--- src/rtl/uart_pkg.sv ---
// uart_pkg: types, constants and helpers shared by the UART transmit and receive paths
package uart_pkg;
    typedef enum logic [1:0] {IDLE, START, DATA, STOP} uart_tx_state_t;
    localparam int UART_DATA_BITS = 8;
    function automatic int clks_per_bit(input int clk_freq, input int baud);
        return clk_freq / baud;
    endfunction
endpackage

--- src/rtl/uart_tx_if.sv ---
// uart_tx_if: user-side byte send handshake plus the serial line
interface uart_tx_if;
    logic [7:0] tx_data;
    logic       tx_send;
    logic       tx_busy;
    logic       tx_done;
    logic       tx;
    modport master (output tx_data, tx_send, input tx_busy, tx_done, tx);
    modport slave  (input tx_data, tx_send, output tx_busy, tx_done, tx);
endinterface

--- src/rtl/uart_baud_gen.sv ---
// uart_baud_gen: bit-period counter producing one tick per CLKS_PER_BIT enabled cycles
module uart_baud_gen #(
    parameter int CLKS_PER_BIT = 868
) (
    input  logic clk,
    input  logic rst,
    input  logic clear,
    input  logic en,
    output logic bit_tick
);
    localparam int W = CLKS_PER_BIT > 2 ? $clog2(CLKS_PER_BIT) : 1;
    localparam logic [W-1:0] LAST = W'(CLKS_PER_BIT - 1);
    logic [W-1:0] cnt_q, cnt_d;
    assign bit_tick = en && cnt_q == LAST;
    // clear realigns the bit phase to a new request; otherwise wrap at the terminal count
    always_comb cnt_d = clear ? '0 : !en ? cnt_q : bit_tick ? '0 : cnt_q + W'(1);
    // counter register
    always_ff @(posedge clk or posedge rst)
        if (rst) cnt_q <= '0;
        else     cnt_q <= cnt_d;
endmodule

--- src/rtl/uart_tx.sv ---
// uart_tx: 8N1 transmitter serializing one accepted byte onto the tx pin, LSB first
module uart_tx import uart_pkg::*; #(
    parameter int CLK_FREQ = 100_000_000,
    parameter int BAUD     = 115200
) (
    input logic       clk,
    input logic       rst,
    uart_tx_if.slave  bus
);
    localparam int CLKS_PER_BIT = clks_per_bit(CLK_FREQ, BAUD);
    if (CLKS_PER_BIT < 2) begin : g_cpb_check
        $error("uart_tx: CLKS_PER_BIT must be at least 2");
    end
    uart_tx_state_t state_q, state_d;
    logic [7:0] shift_q, shift_d;
    logic [2:0] bit_q, bit_d;
    logic       tx_q, tx_d, busy_q, busy_d, done_q, done_d;
    logic       accept, bit_tick;
    assign accept = state_q == IDLE && bus.tx_send;
    uart_baud_gen #(.CLKS_PER_BIT(CLKS_PER_BIT)) u_baud (
        .clk      (clk),
        .rst      (rst),
        .clear    (accept),
        .en       (busy_q),
        .bit_tick (bit_tick)
    );
    // next-state and next-output logic; every output is computed here and registered below
    always_comb begin
        state_d = state_q;
        shift_d = shift_q;
        bit_d   = bit_q;
        tx_d    = tx_q;
        busy_d  = busy_q;
        done_d  = 1'b0;
        case (state_q)
            IDLE: if (bus.tx_send) begin
                state_d = START;
                shift_d = bus.tx_data;
                bit_d   = '0;
                tx_d    = 1'b0;
                busy_d  = 1'b1;
            end
            START: if (bit_tick) begin
                state_d = DATA;
                tx_d    = shift_q[0];
            end
            DATA: if (bit_tick) begin
                if (bit_q == 3'(UART_DATA_BITS - 1)) begin
                    state_d = STOP;
                    tx_d    = 1'b1;
                end else begin
                    bit_d   = bit_q + 3'd1;
                    shift_d = shift_q >> 1;
                    tx_d    = shift_q[1];
                end
            end
            STOP: if (bit_tick) begin
                state_d = IDLE;
                busy_d  = 1'b0;
                done_d  = 1'b1;
            end
            default: state_d = IDLE;
        endcase
    end
    // state and output registers; reset drops the line high at once, aborting any frame
    always_ff @(posedge clk or posedge rst)
        if (rst) begin
            state_q <= IDLE;
            shift_q <= '0;
            bit_q   <= '0;
            tx_q    <= 1'b1;
            busy_q  <= 1'b0;
            done_q  <= 1'b0;
        end else begin
            state_q <= state_d;
            shift_q <= shift_d;
            bit_q   <= bit_d;
            tx_q    <= tx_d;
            busy_q  <= busy_d;
            done_q  <= done_d;
        end
    assign bus.tx      = tx_q;
    assign bus.tx_busy = busy_q;
    assign bus.tx_done = done_q;
endmodule

--- src/flat_wrapper.sv ---
// flat-port wrapper written by rule: the top's interface ports become plain ports
module uart_tx_flat import uart_pkg::*;
#(
    parameter int CLK_FREQ = 100_000_000,
    parameter int BAUD     = 115200
)
  (clk, rst, bus_tx_data, bus_tx_send, bus_tx_busy, bus_tx_done, bus_tx);
  uart_tx_if bus_i ();
  input logic clk;
  input logic rst;
  input wire logic [$bits(bus_i.tx_data)-1:0] bus_tx_data;
  input wire logic [$bits(bus_i.tx_send)-1:0] bus_tx_send;
  output wire logic [$bits(bus_i.tx_busy)-1:0] bus_tx_busy;
  output wire logic [$bits(bus_i.tx_done)-1:0] bus_tx_done;
  output wire logic [$bits(bus_i.tx)-1:0] bus_tx;
  assign bus_i.tx_data = bus_tx_data;
  assign bus_i.tx_send = bus_tx_send;
  assign bus_tx_busy = bus_i.tx_busy;
  assign bus_tx_done = bus_i.tx_done;
  assign bus_tx = bus_i.tx;
  uart_tx #(.CLK_FREQ(CLK_FREQ), .BAUD(BAUD)) u_core (.clk(clk), .rst(rst), .bus(bus_i));
endmodule
--- config.mk ---
export PLATFORM = asap7
export DESIGN_NAME = uart_tx_flat
export DESIGN_NICKNAME = d
export VERILOG_FILES = /design/src/rtl/uart_pkg.sv /design/src/rtl/uart_tx_if.sv /design/src/rtl/uart_baud_gen.sv /design/src/rtl/uart_tx.sv /design/src/flat_wrapper.sv
export SDC_FILE = /design/constraint.sdc
export NUM_CORES = 1
export LEC_CHECK = 0
export BUFFER_PORTS_ARGS = -buffer_cell BUFx4_ASAP7_75t_R
export CAP_MARGIN = 0
export CORE_MARGIN = 1
export CORE_UTILIZATION = 53
export CORNER = TC
export DETAILED_ROUTE_END_ITERATION = 10
export PLACE_DENSITY = 0.77
export RECOVER_POWER = 100
export SLEW_MARGIN = 25
export SYNTH_ARGS = -nofsm -noshare
export SYNTH_HDL_FRONTEND = slang
export SYNTH_SLANG_ARGS = --single-unit
--- constraint.sdc ---
# times in ps, capacitances in fF
create_clock -name clk -period 290 [get_ports clk]
set_input_delay 14.5 -clock clk [delete_from_list [all_inputs] [get_ports clk]]
set_output_delay 14.5 -clock clk [all_outputs]
set_load 1 [all_outputs]
--- asap7_excerpts/config.mk ---
# Some lines of asap7/config.mk
# A value set with ?= is a default, which the design's own settings replace.
export DONT_USE_CELLS          = *x1p*_ASAP7* *xp*_ASAP7*
export DONT_USE_CELLS          += SDF* ICG*
export PLACE_DENSITY ?= 0.60
export MIN_ROUTING_LAYER       ?= M2
export MIN_CLK_ROUTING_LAYER   ?= M4
export MAX_ROUTING_LAYER       ?= M7
--- asap7_excerpts/tech.lef ---
# Some lines of asap7/lef/asap7_tech_1x_201209.lef
LAYER M1
  TYPE ROUTING ;
  DIRECTION VERTICAL ;
  PITCH 0.036 ;
  WIDTH 0.018 ;
END M1
LAYER M2
  TYPE ROUTING ;
  DIRECTION HORIZONTAL ;
  WIDTH 0.018 ;
  PITCH 0.045 0.036 ;
END M2
LAYER M3
  TYPE ROUTING ;
  DIRECTION VERTICAL ;
  PITCH 0.036 ;
  WIDTH 0.018 ;
END M3
LAYER M4
  TYPE ROUTING ;
  DIRECTION HORIZONTAL ;
  PITCH 0.048 ;
  WIDTH 0.024 ;
END M4
LAYER M5
  TYPE ROUTING ;
  DIRECTION VERTICAL ;
  PITCH 0.048 ;
  WIDTH 0.024 ;
END M5
LAYER M6
  TYPE ROUTING ;
  DIRECTION HORIZONTAL ;
  PITCH 0.064 ;
  WIDTH 0.032 ;
END M6
LAYER M7
  TYPE ROUTING ;
  DIRECTION VERTICAL ;
  PITCH 0.064 ;
  WIDTH 0.032 ;
  TYPE ROUTING ;
  DIRECTION VERTICAL ;
END M7
# Some lines of asap7/lef/asap7sc7p5t_28_R_1x_220121a.lef
SITE asap7sc7p5t
  CLASS CORE ;
  SIZE 0.054 BY 0.270 ;
END asap7sc7p5t
--- asap7_excerpts/setRC.tcl ---
# Some lines of asap7/setRC.tcl
# kohm/um and fF/um, for estimates until the routed wires are extracted.
set_layer_rc -layer M2 -resistance 4.62311E-02 -capacitance 1.84542E-01
set_layer_rc -layer M3 -resistance 3.63251E-02 -capacitance 1.53955E-01
set_layer_rc -layer M4 -resistance 2.03083E-02 -capacitance 1.89434E-01
set_layer_rc -layer M5 -resistance 1.93005E-02 -capacitance 1.71593E-01
set_layer_rc -layer M6 -resistance 1.18619E-02 -capacitance 1.76146E-01
set_layer_rc -layer M7 -resistance 1.25311E-02 -capacitance 1.47030E-01
set_wire_rc -signal -resistance 3.23151E-02 -capacitance 1.73323E-01
set_wire_rc -clock -resistance 5.13971E-02 -capacitance 1.44549E-01
--- asap7_excerpts/cells.lib ---
/* Parts of the Liberty data used for synthesis and timing (excerpt, values as in the source).
   Cells: for some kinds of gate, the type with the most total area after synthesis of the first
   run. Some cells of the worst setup path after synthesis of the first run are included. Delay
   tables are given for some arcs of that path, cut to the rows and columns near its slews and
   loads. Where several tables fit an arc's edges, the slowest sets its delay; tables that set no
   delay on this path are left out. Units and nominal conditions, the same in each file, are given
   once. Other cells, attributes and tables are omitted. */
/* asap7/lib/NLDM/asap7sc7p5t_AO_RVT_TT_nldm_211120.lib.gz */
library (asap7sc7p5t_AO_RVT_TT_nldm_211120) {
  delay_model : table_lookup;
  capacitive_load_unit (1,ff);
  leakage_power_unit : "1pW";
  time_unit : "1ps";
  voltage_unit : "1V";
  input_threshold_pct_fall : 50;
  input_threshold_pct_rise : 50;
  nom_temperature : 25;
  nom_voltage : 0.7;
  output_threshold_pct_fall : 50;
  output_threshold_pct_rise : 50;
  slew_lower_threshold_pct_fall : 10;
  slew_lower_threshold_pct_rise : 10;
  slew_upper_threshold_pct_fall : 90;
  slew_upper_threshold_pct_rise : 90;
  operating_conditions (PVT_0P7V_25C) {
    process : 1;
    temperature : 25;
    voltage : 0.7;
  }
  cell (AO21x1_ASAP7_75t_R) {
    area : 0.08748;
    leakage_power () {
      value : 121.333;
    }
    pin (Y) {
      direction : output;
      function : "(A1 * A2) + (B)";
    }
    pin (A1) {
      direction : input;
      capacitance : 0.556025;
    }
    pin (A2) {
      direction : input;
      capacitance : 0.57002;
    }
    pin (B) {
      direction : input;
      capacitance : 0.570737;
    }
  }
}
/* asap7/lib/NLDM/asap7sc7p5t_INVBUF_RVT_TT_nldm_220122.lib.gz */
library (asap7sc7p5t_INVBUF_RVT_TT_nldm_211120) {
  lu_table_template (delay_template_7x7_x1) {
    variable_1 : input_net_transition;
    variable_2 : total_output_net_capacitance;
  }
  cell (BUFx6f_ASAP7_75t_R) {
    area : 0.1458;
    pin (Y) {
      direction : output;
      function : "A";
      timing () {
        related_pin : "A";
        timing_sense : positive_unate;
        timing_type : combinational;
        cell_fall (delay_template_7x7_x1) {
          index_1 ("10, 20, 40, 80");
          index_2 ("5.76, 11.52");
          values ( \
            "19.9362, 23.7036", \
            "23.4789, 27.2467", \
            "29.6023, 33.501", \
            "38.1133, 42.1747" \
          );
        }
      }
    }
    pin (A) {
      direction : input;
      capacitance : 1.20287;
    }
  }
  cell (INVx1_ASAP7_75t_R) {
    area : 0.04374;
    leakage_power () {
      value : 51.1588;
    }
    pin (Y) {
      direction : output;
      function : "!A";
    }
    pin (A) {
      direction : input;
      capacitance : 0.619928;
    }
  }
}
/* asap7/lib/NLDM/asap7sc7p5t_OA_RVT_TT_nldm_211120.lib.gz */
library (asap7sc7p5t_OA_RVT_TT_nldm_211120) {
  lu_table_template (delay_template_7x7_x1) {
    variable_1 : input_net_transition;
    variable_2 : total_output_net_capacitance;
  }
  cell (OAI21x1_ASAP7_75t_R) {
    area : 0.11664;
    pin (Y) {
      direction : output;
      function : "(!A1 * !A2) + (!B)";
      timing () {
        related_pin : "A1";
        timing_sense : negative_unate;
        timing_type : combinational;
        cell_rise (delay_template_7x7_x1) {
          index_1 ("10, 20, 40");
          index_2 ("5.76, 11.52");
          values ( \
            "31.5702, 53.9106", \
            "34.8714, 57.1136", \
            "41.7025, 63.7443" \
          );
        }
      }
    }
    pin (A1) {
      direction : input;
      capacitance : 1.1124;
    }
    pin (A2) {
      direction : input;
      capacitance : 0.952497;
    }
    pin (B) {
      direction : input;
      capacitance : 1.25069;
    }
  }
  cell (OAI22x1_ASAP7_75t_R) {
    area : 0.1458;
    pin (Y) {
      direction : output;
      function : "(!A1 * !A2) + (!B1 * !B2)";
      timing () {
        related_pin : "B1";
        timing_sense : negative_unate;
        timing_type : combinational;
        when : "(A1 * A2 * !B2)";
        cell_rise (delay_template_7x7_x1) {
          index_1 ("10, 20");
          index_2 ("0.72, 1.44");
          values ( \
            "13.4976, 16.3431", \
            "16.0716, 18.9829" \
          );
        }
      }
    }
    pin (A1) {
      direction : input;
      capacitance : 1.07027;
    }
    pin (A2) {
      direction : input;
      capacitance : 1.2082;
    }
    pin (B1) {
      direction : input;
      capacitance : 0.978748;
    }
    pin (B2) {
      direction : input;
      capacitance : 1.12179;
    }
  }
}
/* asap7/lib/NLDM/asap7sc7p5t_SEQ_RVT_TT_nldm_220123.lib */
library (asap7sc7p5t_SEQ_RVT_TT_nldm_220123) {
  lu_table_template (delay_template_7x7) {
    variable_1 : input_net_transition;
    variable_2 : total_output_net_capacitance;
  }
  cell (DFFASRHQNx1_ASAP7_75t_R) {
    area : 0.37908;
    leakage_power () {
      value : 288.555;
    }
    pin (QN) {
      direction : output;
      function : "IQN";
      timing () {
        related_pin : "CLK";
        timing_sense : non_unate;
        timing_type : rising_edge;
        cell_fall (delay_template_7x7) {
          index_1 ("5, 10");
          index_2 ("1.44, 2.88, 5.76, 11.52");
          values ( \
            "58.133, 67.2161, 80.6453, 102.26", \
            "59.8579, 68.9454, 82.3745, 103.994" \
          );
        }
      }
    }
    pin (CLK) {
      direction : input;
      capacitance : 0.462899;
    }
    pin (D) {
      direction : input;
      capacitance : 0.561679;
    }
    pin (RESETN) {
      direction : input;
      capacitance : 0.73979;
    }
    pin (SETN) {
      direction : input;
      capacitance : 1.07945;
    }
    ff (IQN,IQNN) {
      clear : "!SETN";
      clocked_on : "CLK";
      next_state : "!D";
      preset : "!RESETN";
    }
  }
}
/* asap7/lib/NLDM/asap7sc7p5t_SIMPLE_RVT_TT_nldm_211120.lib.gz */
library (asap7sc7p5t_SIMPLE_RVT_TT_nldm_211120) {
  lu_table_template (delay_template_7x7_x1) {
    variable_1 : input_net_transition;
    variable_2 : total_output_net_capacitance;
  }
  cell (AND3x1_ASAP7_75t_R) {
    area : 0.08748;
    leakage_power () {
      value : 100.76;
    }
    pin (Y) {
      direction : output;
      function : "(A * B * C)";
    }
    pin (A) {
      direction : input;
      capacitance : 0.589755;
    }
    pin (B) {
      direction : input;
      capacitance : 0.553015;
    }
    pin (C) {
      direction : input;
      capacitance : 0.55229;
    }
  }
  cell (NAND2x2_ASAP7_75t_R) {
    area : 0.1458;
    pin (Y) {
      direction : output;
      function : "(!A) + (!B)";
      timing () {
        related_pin : "B";
        timing_sense : negative_unate;
        timing_type : combinational;
        cell_fall (delay_template_7x7_x1) {
          index_1 ("40, 80, 160");
          index_2 ("1.44, 2.88, 5.76");
          values ( \
            "13.0418, 17.0663, 23.338", \
            "16.1875, 21.5632, 30.1308", \
            "19.5109, 26.8865, 38.7054" \
          );
        }
      }
    }
    pin (A) {
      direction : input;
      capacitance : 1.92205;
    }
    pin (B) {
      direction : input;
      capacitance : 2.03952;
    }
  }
  cell (OR3x2_ASAP7_75t_R) {
    area : 0.10206;
    pin (Y) {
      direction : output;
      function : "(A) + (B) + (C)";
      timing () {
        related_pin : "A";
        timing_sense : positive_unate;
        timing_type : combinational;
        cell_fall (delay_template_7x7_x1) {
          index_1 ("40, 80, 160");
          index_2 ("2.88, 5.76");
          values ( \
            "46.6006, 53.2146", \
            "56.7362, 63.5344", \
            "71.4375, 78.422" \
          );
        }
      }
    }
    pin (A) {
      direction : input;
      capacitance : 0.59146;
    }
    pin (B) {
      direction : input;
      capacitance : 0.551112;
    }
    pin (C) {
      direction : input;
      capacitance : 0.58047;
    }
  }
}
# Yosys cells after proc, flatten, opt, wreduce, memory -nomap -nowiden
# Cells that the tools add are included.
# totals
out_inout_bits	3
inputBits	11
register_bits	26
word_cells	58
# op_classes
muxes	27
add_sub_neg	2
eq_ne	11
reduce_logical	11
# ops
op	n
$mux 10	3
$mux 8	3
$pmux 8 s2	1
$add 10x1->10 const B	1
$eq 10x10->1 const B	1
$mux 2	5
$ne 2x2->1 const B	5
$mux 3	3
$mux 1	8
$pmux 2 s4	1
$reduce_and 4->1	2
$pmux 3 s2	1
$reduce_bool 2->1	3
$reduce_and 5->1	1
$eq 2x2->1 const B	2
$add 3x1->3 const B	1
$eq 3x3->1 const B	1
$pmux 1 s3	1
$reduce_and 3->1	1
$reduce_bool 3->1	1
$eq 2x1->1 const B	1
$logic_and 1x1->1	2
$logic_not 2->1	1
$ne 2x1->1 const B	1
$pmux 1 s2	1

# Logic depth before layout (Yosys ltp)
# Gate-level depths: netlist of the first run.
# depth
depth_word	5
mapped_depth	8
ltp_nobuf	5

# Hierarchy
# A second synthesis of the first run with hierarchy kept.
# hier_totals
cells_unflattened	152
hier_area_um2	21.914
# by_module_without_submodules
mod	area_each_um2	n_inst	cells_per_inst	seq_area_each_um2
uart_tx	13.764	1	95	6.065
uart_baud_gen	8.150	1	57	3.791

# Least setup slack after synthesis of the first run
# No wires, ideal clock.
# synth_timing
path_type	reg2reg
startpoint	register u_core.busy_q (netlist: u_core.bus.tx_busy)
endpoint	register u_core.bit_q[2]
required_ps	262.5
path_slack_ps	-1.5
period_less_slack_ps	291.5
path_stages_with_launch	7
path_buffers	1
arrival_time_ps	264.1
setup_time_ps	27.5
cell_sequence	DFFASRHQNx1 -> OR3x2 -> OR4x1 -> OAI21x1 -> NAND2x2 -> BUFx6f -> OAI22x1
# synth_between
elab_chain_len	3
# synth_lines
element	line	source
start: declaration	uart_tx.sv:17	logic tx_q, tx_d, busy_q, busy_d, done_q, done_d;
start signal: assignment	uart_tx.sv:79	busy_q <= busy_d;
$logic_and 1x1->1	uart_baud_gen.sv:14	assign bit_tick = en && cnt_q == LAST;
$ne 2x2->1 (no line)	-	
$reduce_and 4->1 (no line)	-	
end signal: assignment	uart_tx.sv:77	bit_q <= bit_d;
end: declaration	uart_tx.sv:16	logic [2:0] bit_q, bit_d;
# Every way passes these cells.
# A chain may end at the register's enable or synchronous reset.

# Final worst setup path of the first run
# layout_timing
startpoint	register u_core.u_baud.cnt_q[0]
endpoint	register u_core.bit_q[1]
# layout_between
elab_chain_len	4
# layout_lines
element	line	source
start: declaration	uart_baud_gen.sv:13	logic [W-1:0] cnt_q, cnt_d;
start signal: assignment	uart_baud_gen.sv:20	else cnt_q <= cnt_d;
$eq 10x10->1	uart_baud_gen.sv:14	
$logic_and 1x1->1	uart_baud_gen.sv:14	
$ne 2x2->1 (no line)	-	
$reduce_and 4->1 (no line)	-	
# Every way passes these cells.

# Use of the excerpt's cells after synthesis of the first run
# synth_cell_usage
lib_cell	n	total_area_um2
DFFASRHQNx1	26	9.856
AO21x1	19	1.662
AND3x1	16	1.400
INVx1	21	0.919
OAI21x1	3	0.350
BUFx6f	1	0.146
NAND2x2	1	0.146
OAI22x1	1	0.146
OR3x2	1	0.102
other types (19)	64	6.313
all cells	153	21.039

# Worst setup path after synthesis of the first run, arc by arc
# No wires, ideal clock.
# synth_path_start
path_type	reg2reg
launch_clock_arrival_ps	0.0
# synth_path_arcs
lib_cell	arc	edges	input_transition_ps	load_fF	arc_delay_ps	out_arrival_ps
DFFASRHQNx1	CLK->QN	rise->fall	0.0	4.46	72.9	72.9
OR3x2	A->Y	fall->fall	48.2	3.17	49.4	122.2
OR4x1	D->Y	fall->fall	21.0	2.16	47.1	169.3
OAI21x1	A1->Y	fall->rise	24.2	7.11	41.5	210.8
NAND2x2	B->Y	rise->fall	68.6	1.72	16.3	227.1
BUFx6f	A->Y	fall->fall	20.2	5.97	23.7	250.8
OAI22x1	B1->Y	fall->rise	11.6	0.56	13.3	264.1
# synth_path_end
arrival_time_ps	264.1
required_ps	262.5
path_slack_ps	-1.5

==> results.yml, run 1 <==
sta:
  clock.fmax_mhz: 3540
  fin_crit_sh_pct: 97.3
  maxSlewViolCount: 0
  setup_viol: 0
  tns_ps: 0
  worstMarginPinSlew_ps: 89.5
  finalWorstPathRequiredPeriod_ps: 282
  finalHoldViolCount: 0
  finClkSkew_ps: 5.83
  slew_headroom_pct: 72.0
  rsz0062_at_grt: "no"
clock_tree:
  insertion_delay_ps: 51
  ctsResizeCount: 0
  cts_buffer_depth: 2
  numCtsBuffers: 3
  cts-root-buf: "BUFx2"
  cts_tree: "done"
  post-cts-setup-buffer-count: 0
  clk_pin_slew_ps: 44
  cts_sinks: 26
  cts_max_level: 1
placement:
  port_buffers: 13
  gp_congestion: 0.522
  post-dp-hpwl_um: 299
  placed_cells: 243
routing:
  final_antenna_net_count: 0
  wl_per_cell_um: 1.51
  wirelength_um: 378
  viasPerCell: 6.16
  drt_iter0_markers: 42
  drc_errors: 0
  first_pass_iters: 4
  vias: 1547
logic_synthesis:
  synthArstFlopShare_pct: 100
  synth_top_area_share_pct: 46.8
  synth.largest_area_cell: "DFFASRHQNx1"
  syn_avg_cell_area_sq_um: 0.138
  synth_seq_area_share_pct: 46.8
  synth_area_leaders: "DFFASRHQNx1 47%, AO21x1 7.9%, AND3x1 6.7%, INVx1 4.4%, NAND2x1 4.2%"
  synth_ff_type: "DFFASRHQNx1"
  yosys_warnings: 1
  synth_cells: 153
  synth_cell_types: 28
  syn_area_sq_um: 21.0
  ys_ff_latch: 26
global_route:
  grt.overflow.total: 0
  grt_max_degree: 18
  grt_pass1_wl_um: 631
  grt_usage_pct: 7.28
  grt_pass1_vias: 1464
power_and_ir_drop:
  pwr-share-comb_pct: 36.2
  seq_power_share_pct: 45.4
  clkPwrFrac_pct: 18.4
  peakVddDrop_mv: 4.48
  power.switching_uw: 92.3
  swShare_pct: 32.2
  power_uw: 287
  p_leak_nw: 18.7
  internal_power_uw: 194
  p_per_area_nw_per_um2: 11000
setup_path:
  crit_end: "u_core.bit_q[1]"
  crit_arrival_ps: 331
  critPathMaxFanout: 11
  critPathKind: "reg2reg"
  r2r-end: "u_core.bit_q[1]"
  startpoint_type: "flip-flop"
  end_kind: "flip-flop"
  rr_worst_depth: 5
  r2r-start: "u_core.u_baud.cnt_q[0]"
  startpoint: "u_core.u_baud.cnt_q[0]"
  r2r_slack_ps: 8
  worstPathRequired_ps: 339
job:
  cap_violations: 0
floorplan:
  die_area_sq_um: 68.9
  die_width_um: 8.30
  row_count: 23
  die_h_um: 8.30
  placeableCoreArea_sq_um: 38.9
  start_util_pct: 54.1
  io_pins: 14
finish:
  post-route-util_pct: 66.8
  finalNetCount: 217
  fin_cells: 251
  syn2layout_area_growth_pct: 23.4
  n_antenna_cell: 0
  final_cell_mix: "26 x DFFASRHQNx1, 26 x TIEHIx1, 21 x INVx1, 19 x AO21x1, 16 x AND3x1"
  drive_gt1_share_pct: 30.7
hold_path:
  hp-class: "in2reg"
run_status:
  status: "finished clean"
-- power groups by stage --
stage	Clock, mW	Combinational (mW)	Sequential, mW
finish	0.0527	0.104	0.130
CTS	0.0538	0.104	0.130
global placement	0	0.102	0.132
global route	0.0564	0.108	0.131
floorplan	0	0.0685	0.138
detailed placement	0	0.102	0.133
-- logic make-up (layout without fill, tap and decap cells) --
group / after synthesis / in the layout / share of synthesized area, %
AND/OR/NAND/NOR: 58 / 58 / 25.6
flip-flops: 26 / 26 / 46.8
buffers and inverters: 27 / 54 / 6.79
other: 1 / 26 / 0.208
AO/OA/AOI/OAI: 38 / 38 / 18.2
XOR/XNOR: 3 / 3 / 2.29
-- cell type report --
type                            instances  area [sq um]
Clock buffer                            4         0.394
Fill cell                             206          12.9
Inverter                               21         0.919
Multi-Input combinational cell         99          9.71
Sequential cell                        26          9.86
Tap cell                               46          1.34
Tie cell                               26          1.14
Timing Repair Buffer                   29          2.61
-- repair_timing --
item                                   4_1_cts  5_1_grt
hold buffers                                 4        0
setup endpoints to repair                    0        0
endpoints found under the hold margin       10        0
-- through the flow --
stage,setup WS (ps),area [sq um],hold WS [ps]
after detailed placement,15.1,25.3,45.6
after floorplan,0.535,22.1,22.9
after CTS,8.81,26.0,2.70
after global placement,20.1,25.3,45.6
final,7.73,26.0,3.11
after global routing,2.25,26.0,0.356
-- metal layers --
layer / vias up / routed length [um] / global-route usage (%)
M1: 596 / - / -
M2: 841 / 146 / 16.8
M3: 97 / 183 / 14.5
M4: 13 / 36 / 1.65
M5: 0 / 12 / 2.69
M6: 0 / 0 / 0
M7: - / 0 / 0
-- critical path, cell delays in order (launching register included) --
cell,delay [ps]
DFFASRHQNx1,69
OR3x2,40
OR4x1,46
OAI21x1,45
NAND2x2,35
OA211x2,43
-- cells in the mapped netlist, drive strengths merged, types with 4 or more instances --
master / number
NAND2: 11
INV: 21
OR2: 7
OA21: 8
OR3: 11
AO21: 20
DFFASRHQN: 26
BUF: 6
AND3: 16
OR4: 4
-- flip-flops by register name, summed over array words and instances (netlist names) --
register / flops
u_core.bus.tx_busy: 1
u_core.shift_q: 8
u_core.state_q: 2
u_core.u_baud.cnt_q: 10
u_core.bus.tx: 1
u_core.bit_q: 3
u_core.bus.tx_done: 1
-- how the worst min path moves through the flow --
stage	endpoint	from	slack [ps]	cells after the start
floorplan	u_core.shift_q[7]	bus_tx_data[7]	23	1
global placement	u_core.u_baud.cnt_q[7]	rst	46	2
detailed placement	u_core.u_baud.cnt_q[7]	rst	46	2
CTS	u_core.shift_q[6]	bus_tx_data[6]	3	3
global route	u_core.shift_q[0]	bus_tx_data[0]	0.4	3
finish	u_core.shift_q[0]	bus_tx_data[0]	3	3
Power figures use the tool's default switching activity.
==> run 2: changes to the inputs <==
--- a/config.mk
+++ b/config.mk
@@ -8,10 +8,10 @@
 export BUFFER_PORTS_ARGS = -buffer_cell BUFx4_ASAP7_75t_R
 export CAP_MARGIN = 0
 export CORE_MARGIN = 1
-export CORE_UTILIZATION = 53
+export CORE_UTILIZATION = 55
 export CORNER = TC
 export DETAILED_ROUTE_END_ITERATION = 10
-export PLACE_DENSITY = 0.77
+export PLACE_DENSITY = 0.76
 export RECOVER_POWER = 100
 export SLEW_MARGIN = 25
 export SYNTH_ARGS = -nofsm -noshare
==> constraint.sdc (replaced) <==
# times in ps, capacitances in fF
create_clock -name clk -period 350 [get_ports clk]
set_input_delay 17.5 -clock clk [delete_from_list [all_inputs] [get_ports clk]]
set_output_delay 17.5 -clock clk [all_outputs]
set_load 1 [all_outputs]
==> results.yml, run 2 (synthesis results as in run 1) <==
clock_tree:
  cts-root-buf: "BUFx2"
  cts_buffer_depth: 2
  cts_tree: "done"
  cts_max_level: 1
  cts_sinks: 26
  clk_pin_slew_ps: 48
  post-cts-setup-buffer-count: 0
  ctsResizeCount: 0
  cts-hold-fix-buffers: 2
  numCtsBuffers: 3
  insertion_delay_ps: 52
global_route:
  grt_usage_pct: 7.28
  grt_pass1_wl_um: 638
  grt_pass1_vias: 1439
  grt.overflow.total: 0
  grt_max_degree: 27
power_and_ir_drop:
  p_leak_nw: 17.3
  power_uw: 219
  peakVddDrop_mv: 3.48
  p_per_area_nw_per_um2: 8750
floorplan:
  die_h_um: 8.18
  row_count: 22
  io_pins: 14
  placeableCoreArea_sq_um: 36.6
  die_width_um: 8.18
  start_util_pct: 57.5
  die_area_sq_um: 67.0
routing:
  highest_layer: "M5"
  drc_errors: 0
  m2Wirelength_um: 138
  vias: 1508
  first_pass_iters: 3
  wirelength_um: 361
  drt_iter0_markers: 54
  viasPerCell: 6.28
  wl_m4_um: 38
  wl_per_cell_um: 1.50
  final_antenna_net_count: 0
  wl_m3_um: 174
setup_path:
  worstPathRequired_ps: 398
  crit_chain: "OR3x2 -> OR4x1 -> OAI21x1 -> NAND2x1 -> OA211x2"
  end_kind: "flip-flop"
  critPathMaxFanout: 11
  startpoint_type: "flip-flop"
  critPathSlowestCell: "DFFASRHQNx1"
  max_stage_delay_ps: 84
  critPathKind: "reg2reg"
  crit_arrival_ps: 375
sta:
  finalWorstPathRequiredPeriod_ps: 327
  slew_headroom_pct: 64.1
  finClkSkew_ps: 6.43
  fin_crit_sh_pct: 93.3
  tns_ps: 0
  worstMarginPinSlew_ps: 115
  setup_viol: 0
  finalHoldViolCount: 0
  maxSlewViolCount: 0
  rsz0062_at_grt: "no"
  clock.fmax_mhz: 3060
  fin_ws_ps: 23.4
finish:
  final_cell_mix: "26 x DFFASRHQNx1, 26 x TIEHIx1, 21 x INVx1, 19 x AO21x1, 16 x AND3x1"
  largest_reg_flops: 10
  top_register: "u_core.u_baud.cnt_q"
  finalNetCount: 208
  stdcell_area_sq_um: 25.0
  n_antenna_cell: 0
  n_fill_cell: 201
  drive_gt1_share_pct: 27.0
  syn2layout_area_growth_pct: 18.8
  biggestRegsByFlops: "u_core.u_baud.cnt_q: 10 flops, u_core.shift_q: 8 flops, u_core.bit_q: 3 flops"
  fin_cells: 240
placement:
  port_buffers: 13
  post-dp-hpwl_um: 266
  gp_congestion: 0.493
  dpl_cell_area_sq_um: 24.7
  dp_slack_ps: 47.9
  placed_cells: 234
run_status:
  status: "finished clean"
job:
  cap_violations: 0
hold_path:
  hp-class: "in2reg"
run 2: changes by cell type in the layout (fill, tap and decap cells not counted):
cell / previous run / this run
NAND2x1: 10 / 11
BUFx2: 11 / 9
INVx3: 0 / 1
NAND2x2: 1 / 0
BUFx8: 1 / 0
BUFx3: 8 / 1
run 2: path summary, 6_finish.rpt:
path | cells past startpoint | from | slack [ps] | end
max in group asynchronous | 4 | rst | 267 | u_core.bus.tx
max | 5 | u_core.u_baud.cnt_q[0] | 23 | u_core.bit_q[1]
min reg2reg | 1 | u_core.bit_q[2] | 56 | u_core.bit_q[2]
min in group asynchronous | 4 | rst | 23 | u_core.state_q[0]
max reg2reg | 5 | u_core.u_baud.cnt_q[0] | 23 | u_core.bit_q[1]
min | 3 | bus_tx_data[7] | 4 | u_core.shift_q[7]
run 2: critical path: cells and delay by family (launching register included):
kind               cells  cell delay, ps
and+or+nand+nor        3             147
AOI/OAI and AO/OA      2              90
DFF                    1              84
run 2: layout make-up:
type,instances,area [sq um],share of cell area [%]
sequential,26,9.86,39.4
clock buffer,3,0.219,0.875
clock inverter,1,0.0729,0.292
tie,26,1.14,4.55
timing repair buffer,20,1.85,7.41
multi-input combinational,99,9.65,38.6
tap,44,1.28,5.13
inverter,21,0.919,3.68
run 2: per-stage QoR:
stage / util, % / hold slack (ps)
2_1_floorplan: - / 25.9
3_3_place_gp: 67.5 / 50.6
3_5_place_dp: 67.5 / 51.2
4_1_cts: 68.7 / 3.29
5_1_grt: 68.3 / 1.63
6_report: 68.3 / 4.08
run 2: where the power goes:
group	leakage (nW)	internal, mW	switching, mW	total (mW)
logic	12.6	0.0376	0.0294	0.0670
clock network	0.281	0.0102	0.0274	0.0375
registers	4.41	0.0947	0.0195	0.114
run 2: per-layer routing:
layer / vias to the layer above / track usage [%]
M2: 825 / 17.6
M4: 11 / 1.54
M6: 0 / 0
M7: - / 0
M3: 94 / 14.2
M5: 0 / 2.38
M1: 578 / -
